**src/rtl/cart_irq_ctrl.sv**
```systemverilog
// ---------------------------------------------------------------------------
// cart_irq_ctrl
// Cartridge interrupt controller. It drives the active-low nCartInt line to
// the console. It synchronises NUM_SRC asynchronous event inputs and latches
// their rising edges into pending bits. It also provides a prescaled 16-bit
// interval timer whose expiry sets pending[7]. nCartInt is asserted (low)
// while any enabled bit is pending. The I/O decoder writes registers through
// one-cycle strobes, and ReadData returns register RegAddr combinationally.
//
// Ports
//   SClk       in   cartridge clock, all state changes on posedge
//   nReset     in   asynchronous active-low reset
//   RegWrite   in   one-cycle register write strobe
//   RegAddr    in   [2:0] local register index
//   WriteData  in   [7:0] write data, valid with RegWrite
//   ReadData   out  [7:0] combinational read of register RegAddr
//   SrcEvent   in   [NUM_SRC-1:0] asynchronous level event inputs
//   nCartInt   out  registered active-low interrupt
//   TimerRun   out  timer currently counting
//
// Register map
//   0 ENABLE     [NUM_SRC-1:0] source enables, [7] timer enable
//   1 PENDING    read pending, write 1 to clear (a new event wins over a clear)
//   2 RELOAD_LO  3 RELOAD_HI
//   4 TCTRL      [0] run, [1] repeat
//   5 COUNT_LO   6 COUNT_HI (read only)
//   7 reads 0
// ---------------------------------------------------------------------------
module cart_irq_ctrl #(
  parameter int NUM_SRC     = 4,
  parameter int SYNC_STAGES = 2,
  parameter int PRESCALE    = 384
) (
  input  logic               SClk,
  input  logic               nReset,
  input  logic               RegWrite,
  input  logic [2:0]         RegAddr,
  input  logic [7:0]         WriteData,
  output logic [7:0]         ReadData,
  input  logic [NUM_SRC-1:0] SrcEvent,
  output logic               nCartInt,
  output logic               TimerRun
);

  localparam int PW = (PRESCALE > 1) ? $clog2(PRESCALE) : 1;
  localparam logic [PW-1:0] PRESC_MAX = PW'(PRESCALE - 1);

  // Only the implemented source bits and the timer bit exist, so every other
  // bit of ENABLE and PENDING reads 0.
  localparam logic [7:0] SRC_MASK  = 8'((9'd1 << NUM_SRC) - 9'd1);
  localparam logic [7:0] IMPL_MASK = SRC_MASK | 8'h80;

  logic [SYNC_STAGES-1:0][NUM_SRC-1:0] sync_q, sync_d;
  logic [NUM_SRC-1:0] prev_q, prev_d;
  logic [7:0]         enable_q, enable_d;
  logic [7:0]         pending_q, pending_d;
  logic [15:0]        reload_q, reload_d;
  logic [15:0]        count_q, count_d;
  logic [PW-1:0]      presc_q, presc_d;
  logic               run_q, run_d;
  logic               rpt_q, rpt_d;
  logic               nint_q, nint_d;

  logic [NUM_SRC-1:0] src_evt;
  logic               timer_hit;
  logic               wr_enable, wr_pending, wr_rld_lo, wr_rld_hi, wr_tctrl;

  assign wr_enable  = RegWrite && (RegAddr == 3'd0);
  assign wr_pending = RegWrite && (RegAddr == 3'd1);
  assign wr_rld_lo  = RegWrite && (RegAddr == 3'd2);
  assign wr_rld_hi  = RegWrite && (RegAddr == 3'd3);
  assign wr_tctrl   = RegWrite && (RegAddr == 3'd4);

  // Synchroniser chain plus one delay flop. A source held high across reset
  // release therefore produces exactly one rising edge once the chain fills.
  always_comb begin
    sync_d  = {sync_q[SYNC_STAGES-2:0], SrcEvent};
    prev_d  = sync_q[SYNC_STAGES-1];
    src_evt = sync_q[SYNC_STAGES-1] & ~prev_q;
  end

  // Interval timer. The prescaler wraps every PRESCALE cycles and then
  // decrements the count. Reaching zero raises timer_hit. In repeat mode the
  // count reloads on that same edge, so the period is exactly
  // RELOAD*PRESCALE cycles. A TCTRL write overrides the free-running update.
  always_comb begin
    presc_d   = presc_q;
    count_d   = count_q;
    run_d     = run_q;
    rpt_d     = rpt_q;
    timer_hit = 1'b0;
    if (run_q) begin
      if (presc_q == PRESC_MAX) begin
        presc_d = '0;
        count_d = count_q - 16'd1;
        if (count_q == 16'd1) begin
          timer_hit = 1'b1;
          // With a zero reload there is nothing to count, so the timer stops.
          if (rpt_q && (reload_q != 16'd0)) begin
            count_d = reload_q;
          end else begin
            run_d = 1'b0;
          end
        end
      end else begin
        presc_d = presc_q + PW'(1);
      end
    end
    if (wr_tctrl) begin
      rpt_d = WriteData[1];
      if (WriteData[0] && (reload_q != 16'd0)) begin
        count_d = reload_q;
        presc_d = '0;
        run_d   = 1'b1;
      end else begin
        run_d = 1'b0;
      end
    end
  end

  // Register file. In PENDING the clear is applied first and the new events
  // are ORed in afterwards, so an event on the same cycle survives a clear.
  always_comb begin
    enable_d  = enable_q;
    reload_d  = reload_q;
    pending_d = pending_q;
    if (wr_enable) begin
      enable_d = WriteData & IMPL_MASK;
    end
    if (wr_rld_lo) begin
      reload_d[7:0] = WriteData;
    end
    if (wr_rld_hi) begin
      reload_d[15:8] = WriteData;
    end
    if (wr_pending) begin
      pending_d = pending_q & ~WriteData;
    end
    pending_d = (pending_d | 8'(src_evt) | {timer_hit, 7'b0}) & IMPL_MASK;
    nint_d    = ~|(pending_q & enable_q);
  end

  always_ff @(posedge SClk or negedge nReset) begin
    if (!nReset) begin
      sync_q    <= '0;
      prev_q    <= '0;
      enable_q  <= '0;
      pending_q <= '0;
      reload_q  <= '0;
      count_q   <= '0;
      presc_q   <= '0;
      run_q     <= 1'b0;
      rpt_q     <= 1'b0;
      nint_q    <= 1'b1;
    end else begin
      sync_q    <= sync_d;
      prev_q    <= prev_d;
      enable_q  <= enable_d;
      pending_q <= pending_d;
      reload_q  <= reload_d;
      count_q   <= count_d;
      presc_q   <= presc_d;
      run_q     <= run_d;
      rpt_q     <= rpt_d;
      nint_q    <= nint_d;
    end
  end

  always_comb begin
    ReadData = 8'h00;
    case (RegAddr)
      3'd0:    ReadData = enable_q;
      3'd1:    ReadData = pending_q;
      3'd2:    ReadData = reload_q[7:0];
      3'd3:    ReadData = reload_q[15:8];
      3'd4:    ReadData = {6'b0, rpt_q, run_q};
      3'd5:    ReadData = count_q[7:0];
      3'd6:    ReadData = count_q[15:8];
      default: ReadData = 8'h00;
    endcase
  end

  assign nCartInt = nint_q;
  assign TimerRun = run_q;

endmodule

```
**config.mk**
```make
export PLATFORM = asap7
export DESIGN_NAME = cart_irq_ctrl
export DESIGN_NICKNAME = d
export VERILOG_FILES = /design/src/rtl/cart_irq_ctrl.sv
export SDC_FILE = /design/constraint.sdc
export NUM_CORES = 1
export LEC_CHECK = 0
export BUFFER_PORTS_ARGS = -buffer_cell BUFx2_ASAP7_75t_R
export CAP_MARGIN = 0
export CORE_MARGIN = 2.5
export CORE_UTILIZATION = 34
export CORNER = TC
export DETAILED_ROUTE_END_ITERATION = 10
export GPL_TIMING_DRIVEN = 0
export SYNTH_ARGS = -nofsm -noshare
export SYNTH_HDL_FRONTEND = slang
export SYNTH_SLANG_ARGS = --single-unit
```
**constraint.sdc**
```tcl
# times in ps, capacitances in fF
create_clock -name SClk -period 320 [get_ports SClk]
set_clock_uncertainty 5 [all_clocks]
set_input_delay 32 -clock SClk [delete_from_list [all_inputs] [get_ports SClk]]
set_output_delay 32 -clock SClk [all_outputs]
set_load 1 [all_outputs]
```
======== After elaboration in Yosys (flattened, before gate mapping) ========
Cells that the tools add are included.
operators by class
  $add $sub $neg .......................... 2
  eq/ne operators ......................... 8
  mux-type cells .......................... 21
  bitwise operators ....................... 7
  reductions and logical operators ........ 11
operator list
  cell                                                                    number
  16-bit two-way mux                                                      6
  8-bit case mux with 7 select lines                                      1
  9-bit two-way mux                                                       4
  8-bit AND                                                               2
  16-bit by 1-bit equality test with 1-bit output, second input constant  1
  16-bit nonzero test                                                     1
  16-bit by 1-bit subtractor with 16-bit output, second input constant    1
  9-bit by 1-bit adder with 9-bit output, second input constant           1
  3-bit equality test, second input constant                              3
  9-bit equality test, second input constant                              1
  1-bit two-way mux                                                       9
  8-bit two-way mux                                                       1
  8-bit inverter                                                          1
  8-bit by 4-bit bitwise OR with 8-bit output                             1
  8-bit bitwise OR                                                        1
  8-bit OR reduction                                                      1
  1-bit logical AND                                                       7
  3-bit by 2-bit equality test with 1-bit output, second input constant   2
  4-bit AND                                                               1
  4-bit inverter                                                          1
  3-bit by 1-bit equality test with 1-bit output, second input constant   1
  3-bit logical NOT                                                       1
  1-bit logical NOT                                                       1
word-level totals
  flip-flop bits (word level) ............. 66
  bits of input ports ..................... 18
  output and inout bits ................... 10
  logic and storage cells ................. 61

======== Logic depth before layout (Yosys ltp) ========
Gate-level depths: netlist of run 1.
  depth after elaboration ................. 8
  gate-level depth with buffers ........... 8
  gate-level depth less buffers ........... 6

======== Worst setup path after synthesis of run 1 ========
No wires, ideal clock.
  path kind ............................... flip-flop to flip-flop
  from .................................... register count_q[5]
  to ...................................... register count_q[15]
  library setup time ...................... 8.4 ps
  arrival time ............................ 303.3 ps
  required time ........................... 306.6 ps
  slack ................................... 3.3 ps
  cell stages (with the launch flop) ...... 7
  path buffers ............................ 0
  period minus slack after synthesis ...... 316.7 ps
  cell sequence ........................... DFFASRHQNx1 > AND4x1 > AND5x1 > AND5x1 > XNOR2x2 > AO32x1 > AO21x2
on the way
  word-level cells in the longest chain between the ends .. 7
  elaborated cells on any way between the ends .. 8
  classes of those cells .................. add/sub: 1; eq/ne: 1; mux: 6
RTL lines
  element                                        RTL line  source
  start, declared                                58        logic [15:0] count_q, count_d;
  start signal, assigned                         161       count_q <= count_d;
  16-bit by 1-bit subtractor with 16-bit output  95        count_d = count_q - 16'd1;
  16-bit two-way mux                             99        if (rpt_q && (reload_q != 16'd0)) begin
  16-bit two-way mux *                           96        if (count_q == 16'd1) begin
  16-bit two-way mux *                           93        if (presc_q == PRESC_MAX) begin
  16-bit two-way mux *                           92        if (run_q) begin
  16-bit two-way mux                             111       if (WriteData[0] && (reload_q != 16'd0)) begin
  16-bit two-way mux *                           109       if (wr_tctrl) begin
  named net count_d[15]                          58
Mark *: on every way through the listed nets, which the timed path passes. The rest lies on a longest branch.
A chain may end at the register's enable or synchronous reset.

======== Worst setup path in the final report of run 1 ========
  from .................................... register count_q[12]
  to ...................................... register count_q[9]
on the way
  word-level cells in the longest chain between the ends .. 6
RTL lines
  element                                            RTL line
  16-bit by 1-bit equality test with 1-bit output *  96
  16-bit two-way mux *                               96
  16-bit two-way mux *                               93
  16-bit two-way mux *                               92
  16-bit two-way mux                                 111
  16-bit two-way mux *                               109
  named net count_d[9]                               58
Marks and branches as above.

==> reports/metrics.yaml, run 1 <==
outcome:
  status: "finished, final reports clean"
logic_synthesis:
  synth_top_area_share: 0.485
  ys_ff_latch: 66
  synth_common_cells: "66 x DFFASRHQNx1, 37 x INVx1, 31 x AO21x1"
  synth_seq_area_share: 0.485
  synth_ff_type: "DFFASRHQNx1"
  synthesis.instances: 344
  synth.most_common_cell: "DFFASRHQNx1"
  synth_top_area_cell: "DFFASRHQNx1"
  synthTopCellsByArea: "DFFASRHQNx1 48%, AO21x1 5.3%, XNOR2x2 5.0%"
  async_flop_share: 1.00
  yosysUniqueCellTypes: 39
  ys_warn_count: 1
  avgSynthCellArea_um2: 0.150
  netlist_area_um2: 51.6
routing:
  drt_drc_violations_left: 0
  vias: 3863
  drtIter0Drc: 98
  ant_nets: 0
  viasPerCell: 6.46
  wl_mm: 1.19
  firstDrtPassIters: 4
  wl_per_cell_um: 2.00
die:
  core-area_um2: 146
  initial_core_util: 0.355
  io_pins: 28
  fp-row-count: 44
  die_area_um2: 300
  die_h_um: 17.3
  die-width_um: 17.3
worst_setup_path:
  r2r_end: "count_q[9]"
  worstSetupEndpointType: "flip-flop"
  critical_path_class: "reg -> reg"
  arrival_ps: 357
  start_kind: "flip-flop"
  reg2reg_from: "count_q[12]"
  reg2reg_slack_ps: 5
  cp_max_fo: 10
  required_ps: 361
  reg2regPathDepth: 6
cells_and_area:
  layout.cells.non_filler: 598
  area_growth_syn_to_layout_pct: 28.2
  fin_nets: 523
  fillCellCount: 741
  antenna_cells: 0
  fin_area_um2: 66.2
  drive_gt1_frac: 0.386
placement:
  dp.cells: 523
  hpwl_um: 857
  place_ws_ps: -18.2
  io_buffers: 26
  placed_area_um2: 58.9
  gp_congestion: 0.565
sta:
  setup_viol: 0
  tightest_slew_ps: 81.5
  fmax_mhz: 3170
  hold_viol: 0
  relSlewSlack: 0.745
  final_max_slew_viol_count: 0
  hold_ws_ps: 6.55
  finalCriticalPeriod_ps: 315
  fin_crit_sh: 0.985
  setup_ws_ps: 4.73
clocking:
  cts_tree: "done"
  cts.reportedPaths.clkPinSlew_ps: 24
  htreeDepth: 3
  clk_path_buf_depth: 2
  worstSkewPairLatency_ps: 64
  cts_made_buffers: 9
  cts_root_buf: "BUFx4"
  cts.sinks: 66
global_routing:
  grt.total_usage: 0.0481
  overflow: 0
  grt_pass1_vias: 3389
  grt_max_degree: 67
  grt_pass1_wl_mm: 1.83
flow_run:
  cap_violations: 0
worst_hold_path:
  min_to: "reload_q[7]"
  hp-start: "WriteData[7]"
  worstHoldPathCells: 3
  hp-class: "in -> reg"
power_and_ir_drop:
  ir_worst_vdd_mv: 2.35
  power_per_cell_area_nw_per_um2: 11000
  total_leakage_power_nw: 44.8
metrics by stage:
| stage | TNS (ps) | util | power, mW |
|---|---|---|---|
| floorplan | 0 | - | 0.475 |
| global placement | -127 | 0.405 | 0.516 |
| detailed placement | -146 | 0.405 | 0.518 |
| CTS | 0 | 0.436 | 0.700 |
| global route | -1.98 | 0.454 | 0.753 |
| finish | 0 | 0.454 | 0.728 |
repair_timing:
item / 4_1_cts / 5_1_grt
cloned: 0 / 0
setup endpoints to repair: 15 / 15
setup buffers: 12 / 19
hold buffers: 23 / 3
pin swaps: 0 / 2
endpoints found under the hold margin: 28 / 9
resized for setup: 1 / 3
routing by layer:
| metal | up-vias | wire (um) | global-route usage |
|---|---|---|---|
| M3 | 200 | 594 | 0.0953 |
| M1 | 1458 | - | - |
| M2 | 2177 | 464 | 0.107 |
| M5 | 0 | 29 | 0.0156 |
| M6 | 0 | 0 | 0 |
| M4 | 28 | 105 | 0.0162 |
| M7 | - | 0 | 0 |
how the worst max path moves through the flow:
stage,end,startpoint
after floorplan,count_q[15],count_q[5]
after global placement,count_q[15],count_q[5]
after detailed placement,count_q[15],count_q[4]
after CTS,count_q[0],reload_q[9]
after global routing,count_q[9],count_q[12]
final,count_q[9],count_q[12]
report_power, final:
| part | internal, mW | total [mW] | switching, mW |
|---|---|---|---|
| sequential | 0.267 | 0.318 | 0.0505 |
| clock | 0.0623 | 0.164 | 0.101 |
| combinational | 0.146 | 0.247 | 0.101 |
cell families (layout without fill, tap and decap cells):
kind of cell    count (synthesis)  count (layout)  synth area share
xor+xnor                       17              17            0.0528
flops                          66              66             0.485
compound gates                 88              88             0.191
other cells                     1              66          0.000847
buf+inv                        51             152            0.0534
simple gates                  121             121             0.217
critical path, stage by stage, from the launching register on:
cell         delay (ps)
DFFASRHQNx1          83
AND4x1               39
AND5x1               48
AND4x1               35
AO21x2               30
BUFx4f               28
AO22x1               28
flip-flops by register name, summed over array words and instances, names as in the netlist:
register / cells
enable_q: 5
nCartInt: 1
rpt_q: 1
sync_d: 4
prev_d: 4
TimerRun: 1
pending_q: 5
prev_q: 4
count_q: 16
reload_q: 16
presc_q: 9
placed cells by master (no fill, tap or decap), drive strengths merged, types with 6 or more instances in the layout:
cell type  synthesis  layout
AND3              17      17
OR2                7       7
NAND2             24      24
OA211              7       7
INV               38      44
DFFASRHQN         66      66
XNOR2             16      16
BUF               13     107
AND4              14      14
AO22               6       6
OA21              12      12
AND5               6       6
AO21              34      34
AND2              18      18
NOR2              22      22
TIEHI              1      66
OR3                7       7
cell type report:
class	instances	area, um^2	share of cell area
Buffer	13	1.05	0.0159
Clock buffer	9	0.919	0.0139
Clock inverter	7	0.846	0.0128
Inverter	38	1.71	0.0258
Multi-Input combinational cell	226	24.0	0.363
Sequential cell	66	25.0	0.378
Tap cell	88	2.57	0.0388
Tie cell	66	2.89	0.0436
Timing Repair Buffer	85	7.14	0.108
(Power assumes the default switching activity.)
==> run 2, diff against run 1 <==
- ABC_AREA: default -> 1
==> run 2 against run 1 <==
Clock power up 8%. Sequential share of layout area decreased by 3.4 points. Global-route usage about the same. Synthesized cell count rose by 27%. Critical path depth up 5. Register-to-register slack gained 6 ps. Worst setup slack gained 6.3 ps. Utilization decreased by 2.7 points. Fmax rose by 2.0%.
==> reports/metrics.yaml, run 2 <==
logic_synthesis:
  synth_seq_area_share: 0.423
  synthTopCellsByArea: "DFFASRHQNx1 42%, NOR2x1 9.2%, NAND2x1 8.0%"
  avgSynthCellArea_um2: 0.135
  synth.most_common_cell: "INVx1"
  netlist_area_um2: 59.2
  synth_common_cells: "78 x INVx1, 66 x DFFASRHQNx1, 62 x NOR2x1"
  async_flop_share: 1.00
  synth_top_area_share: 0.423
  ys_ff_latch: 66
  synth_top_area_cell: "DFFASRHQNx1"
  synth_ff_type: "DFFASRHQNx1"
  yosysUniqueCellTypes: 34
  ys_warn_count: 1
  synthesis.instances: 438
global_routing:
  grt_pass1_wl_mm: 2.01
  grt_pass1_vias: 3897
  grt_max_degree: 67
  grt.total_usage: 0.0479
  overflow: 0
placement:
  hpwl_um: 976
  io_buffers: 27
  dp.cells: 626
  gp_congestion: 0.542
power_and_ir_drop:
  total_leakage_power_nw: 50.0
  power_per_cell_area_nw_per_um2: 10200
  ir_worst_vdd_mv: 3.10
clocking:
  htreeDepth: 3
  cts_root_buf: "BUFx4"
  cts_tree: "done"
  cts.reportedPaths.clkPinSlew_ps: 25
  cts_made_buffers: 9
  cts.sinks: 66
  worstSkewPairLatency_ps: 65
  clk_path_buf_depth: 2
worst_setup_path:
  cpPeakStageDelay_ps: 80
  cp_max_fo: 10
  worstPathCellList: "BUFx3 > NOR2x1 > NAND2x1 > NOR2x1 > NAND2x2 > INVx1 > NAND2x1 > OAI21x1 > BUFx12f > NAND2x1 > NAND2x1"
  reg2regPathDepth: 11
  cp.depth: 11
  critPathTopFamily: "simple AND/OR/NAND/NOR gates"
  start_kind: "flip-flop"
  required_ps: 362
  cp_common_cell: "NAND2x1"
  worstSetupEndpointType: "flip-flop"
  arrival_ps: 351
  cp_slowest_cell: "DFFASRHQNx1"
  critPathBufInv: 3
  critical_path_class: "reg -> reg"
die:
  die_h_um: 18.2
  fp-row-count: 48
  io_pins: 28
  core-area_um2: 170
  initial_core_util: 0.348
  die-width_um: 18.2
  die_area_um2: 331
sta:
  fin_crit_sh: 0.966
  setup_viol: 0
  tightest_slew_ps: 86.4
  relSlewSlack: 0.730
  finalCriticalPeriod_ps: 309
  grt_setup_unrepaired: "true"
  fmax_mhz: 3240
  hold_viol: 0
  hold_ws_ps: 1.30
  final_max_slew_viol_count: 0
routing:
  m2_length_um: 485
  drt_drc_violations_left: 0
  wl_per_cell_um: 1.83
  ant_nets: 0
  viasPerCell: 6.07
  wl_mm: 1.26
  wl_m3_um: 632
  drtIter0Drc: 97
  top_layer: "M5"
  vias: 4171
  firstDrtPassIters: 3
  m4_length_um: 116
outcome:
  status: "finished, final reports clean"
cells_and_area:
  reg_top3: "count_q: 16 flops, reload_q: 16 flops, presc_q: 9 flops"
  layout.cells.non_filler: 687
  antenna_cells: 0
  final_cell_mix: "78 x INVx1, 66 x DFFASRHQNx1, 66 x TIEHIx1, 62 x NOR2x1, 54 x NAND2x1"
  fillCellCount: 893
  layout_commonest_cell: "INVx1"
  fin_nets: 604
  area_growth_syn_to_layout_pct: 22.9
  drive_gt1_frac: 0.234
worst_hold_path:
  hp-class: "in -> reg"
  worstHoldPathCells: 4
flow_run:
  cap_violations: 0
==> run 2: cell types whose count changed in the layout (fill, tap and decap cells not counted), sizes merged, moves of 6 or more <==
cell,change
AND4,-9
NOR2,+47
AO22,+8
INV,+42
OA21,-7
OR2,-7
AND2,-8
AND5,-6
NAND2,+41
OAI21,+20
XNOR2,-16
BUF,-20
==> run 2: final cells by class <==
class                      instances  area (um^2)  area share
inverter                          81         3.76      0.0517
multi-input combinational        285         29.5       0.406
tap                               96         2.80      0.0385
tie                               66         2.89      0.0397
buffer                             5        0.846      0.0116
clock inverter                     6        0.787      0.0108
timing repair buffer              72         5.99      0.0824
sequential                        66         25.0       0.344
clock buffer                      10         1.12      0.0154
==> run 2: kinds of logic after synthesis <==
logic type / Yosys count / share of synthesized area
AO/OA/AOI/OAI: 97 / 0.181
XOR/XNOR: 5 / 0.0138
buffers and inverters: 86 / 0.0779
flip-flops: 66 / 0.423
other: 1 / 0.000739
AND/OR/NAND/NOR: 183 / 0.304
==> run 2: path summary, 6_finish.rpt <==
path	start	slack, ps	end
worst max-delay path	count_q[0]	11	count_q[10]
worst min-delay path	WriteData[4]	1	reload_q[4]
worst max register to register	count_q[0]	11	count_q[10]
worst min register to register	sync_d[4]	41	prev_d[0]
max in group asynchronous	nReset	254	nCartInt
min in group asynchronous	nReset	14	presc_q[4]
==> run 2: power by group <==
part	leakage, nW	switching (mW)	internal, mW	total, mW
Clock	2.09	0.103	0.0745	0.177
Combinational	36.5	0.141	0.118	0.259
Sequential	11.4	0.0473	0.261	0.309
==> run 2: layer usage <==
metal / vias up / GRT usage
M6: 0 / 0
M5: 0 / 0.0109
M1: 1635 / -
M4: 23 / 0.0201
M2: 2345 / 0.104
M3: 168 / 0.0972
M7: - / 0
==> run 2: repair_timing <==
action / 4_1_cts / 5_1_grt
resized for setup: 0 / 0
setup endpoints to repair: 0 / 11
endpoints found under the hold margin: 11 / 11
hold buffers: 22 / 4
setup buffers: 0 / 17
==> run 2: worst register-to-register path, stage delays in order, from the launching register on <==
cell	delay, ps
DFFASRHQNx1	80
BUFx3	30
NOR2x1	12
NAND2x1	12
NOR2x1	16
NAND2x2	17
INVx1	15
NAND2x1	11
OAI21x1	31
BUFx12f	33
NAND2x1	16
NAND2x1	14
==> run 2: per-stage QoR <==
stage | power [mW] | setup slack, ps | area [um^2] | setup TNS [ps] | utilization
detailed placement | 0.547 | 3.07 | 66.8 | 0 | 0.393
global placement | 0.544 | 5.95 | 66.8 | 0 | 0.393
CTS | 0.726 | 2.59 | 70.3 | 0 | 0.413
finish | 0.745 | 11.0 | 72.7 | 0 | 0.428
global route | 0.774 | -1.22 | 72.7 | -1.44 | 0.428
floorplan | 0.502 | 29.1 | 62.0 | 0 | -
==> run 3, diff against run 2 <==
- clock period: 320 -> 380 ps (I/O delays scaled with it)
==> run 3 against run 2 <==
Non-clock buffer count shrank 24. Count of clock-buffer cells in the layout is the same. Largest cell class unchanged. Worst setup slack gained 51 ps. Worst hold slack gained 1.3 ps. Largest power group unchanged.
==> reports/metrics.yaml, run 3 (synthesis gave the netlist of run 2 again) <==
sta:
  hold_ws_ps: 2.58
  setup_viol: 0
  relSlewSlack: 0.730
  fin_crit_sh: 0.838
  final_max_slew_viol_count: 0
  finalCriticalPeriod_ps: 318
  fmax_mhz: 3140
  tns_ps: 0
  hold_viol: 0
  grt_setup_unrepaired: "false"
  tightest_slew_ps: 86.4
routing:
  wl_mm: 1.24
  firstDrtPassIters: 4
  ant_nets: 0
  drtIter0Drc: 78
  wl_per_cell_um: 1.88
  viasPerCell: 6.16
  drt_drc_violations_left: 0
  vias: 4085
die:
  io_pins: 28
  die_area_um2: 331
  die_h_um: 18.2
  initial_core_util: 0.348
  die-width_um: 18.2
  core-area_um2: 170
  fp-row-count: 48
outcome:
  status: "finished, final reports clean"
worst_setup_path:
  reg2reg_from: "presc_q[3]"
  r2r_end: "count_q[2]"
  worstSetupEndpointType: "flip-flop"
  start_kind: "flip-flop"
  cp_max_fo: 9
  reg2reg_slack_ps: 62
  required_ps: 422
  arrival_ps: 360
  reg2regPathDepth: 8
  critical_path_class: "reg -> reg"
cells_and_area:
  reg_top3: "count_q: 16 flops, reload_q: 16 flops, presc_q: 9 flops"
  area_growth_syn_to_layout_pct: 19.5
  final_cell_mix: "78 x INVx1, 66 x DFFASRHQNx1, 66 x TIEHIx1, 62 x NOR2x1, 54 x NAND2x1"
  fin_nets: 580
  drive_gt1_frac: 0.201
  fillCellCount: 891
  multi_input_comb_area_um2: 29.5
  regArea_um2: 25.0
  antenna_cells: 0
  layout_commonest_cell: "INVx1"
clocking:
  clk_path_buf_depth: 2
  worstSkewPairLatency_ps: 65
  cts-resized-gates: 0
  cts_root_buf: "BUFx4"
  cts_made_buffers: 9
  cts.reportedPaths.clkPinSlew_ps: 24
  cts.sinks: 66
  cts_tree: "done"
  htreeDepth: 3
global_routing:
  overflow: 0
  grt_max_degree: 67
  grt_pass1_wl_mm: 2.00
  grt_pass1_vias: 3870
  grt.total_usage: 0.0477
power_and_ir_drop:
  power_per_cell_area_nw_per_um2: 8620
  total_leakage_power_nw: 47.2
  ir_worst_vdd_mv: 2.62
worst_hold_path:
  hp-class: "in -> async"
flow_run:
  cap_violations: 0
placement:
  io_buffers: 27
  hpwl_um: 976
  gp_congestion: 0.542
-- run 3: stage by stage --
step / worst slack (ps) / power [mW] / area, um^2 / util / cells
global placement: 66.0 / 0.458 / 66.8 / 0.393 / 626
detailed placement: 63.1 / 0.460 / 66.8 / 0.393 / 626
CTS: 62.6 / 0.610 / 69.9 / 0.411 / 659
finish: 61.7 / 0.609 / 70.7 / 0.416 / 663
global route: 47.3 / 0.634 / 70.7 / 0.416 / 663
floorplan: 89.1 / 0.423 / 62.0 / - / 503
-- run 3: worst max path at each step --
stage	startpoint	endpoint	slack (ps)	depth (start not counted)
finish	presc_q[3]	count_q[2]	62	8
global route	presc_q[3]	count_q[2]	47	8
CTS	presc_q[3]	count_q[12]	63	8
detailed placement	presc_q[3]	count_q[0]	63	8
global placement	presc_q[3]	count_q[3]	66	9
floorplan	presc_q[3]	count_q[3]	89	9
-- run 3: routing by layer --
metal	part of all wire	track usage	up-vias	wire length (um)
M1	-	-	1587	-
M2	0.39	0.104	2328	488
M3	0.50	0.0964	145	624
M4	0.088	0.0202	25	109
M5	0.018	0.0109	0	22
M6	0	0	0	0
M7	0	0	-	0
-- run 3: what timing repair did --
item                                   4_1_cts  5_1_grt
endpoints found under the hold margin       11        8
hold buffers                                17        2
setup buffers                                0        0
-- run 3: layout make-up --
cell class,instances,share of cell area
plain buffers,5,0.0120
inverters,81,0.0532
clock inverters,6,0.0111
well taps,96,0.0396
tie cells,66,0.0408
multi-input cells,285,0.417
flip-flops and latches,66,0.354
clock buffers,10,0.0159
repair buffers,48,0.0565
-- run 3: critical path, cell delays in order, from the launching register on --
cell	delay [ps]
DFFASRHQNx1	79
NOR2x1	28
NAND2x2	22
NOR2x2	21
NAND2x2	39
NOR3x2	32
NOR2x2	37
NOR2x1	20
NOR2x1	12
-- run 3: report_power, final --
| part | switching [mW] | internal (mW) |
|---|---|---|
| sequential | 0.0458 | 0.220 |
| clock | 0.0862 | 0.0627 |
| combinational | 0.110 | 0.0849 |
| total | 0.242 | 0.368 |
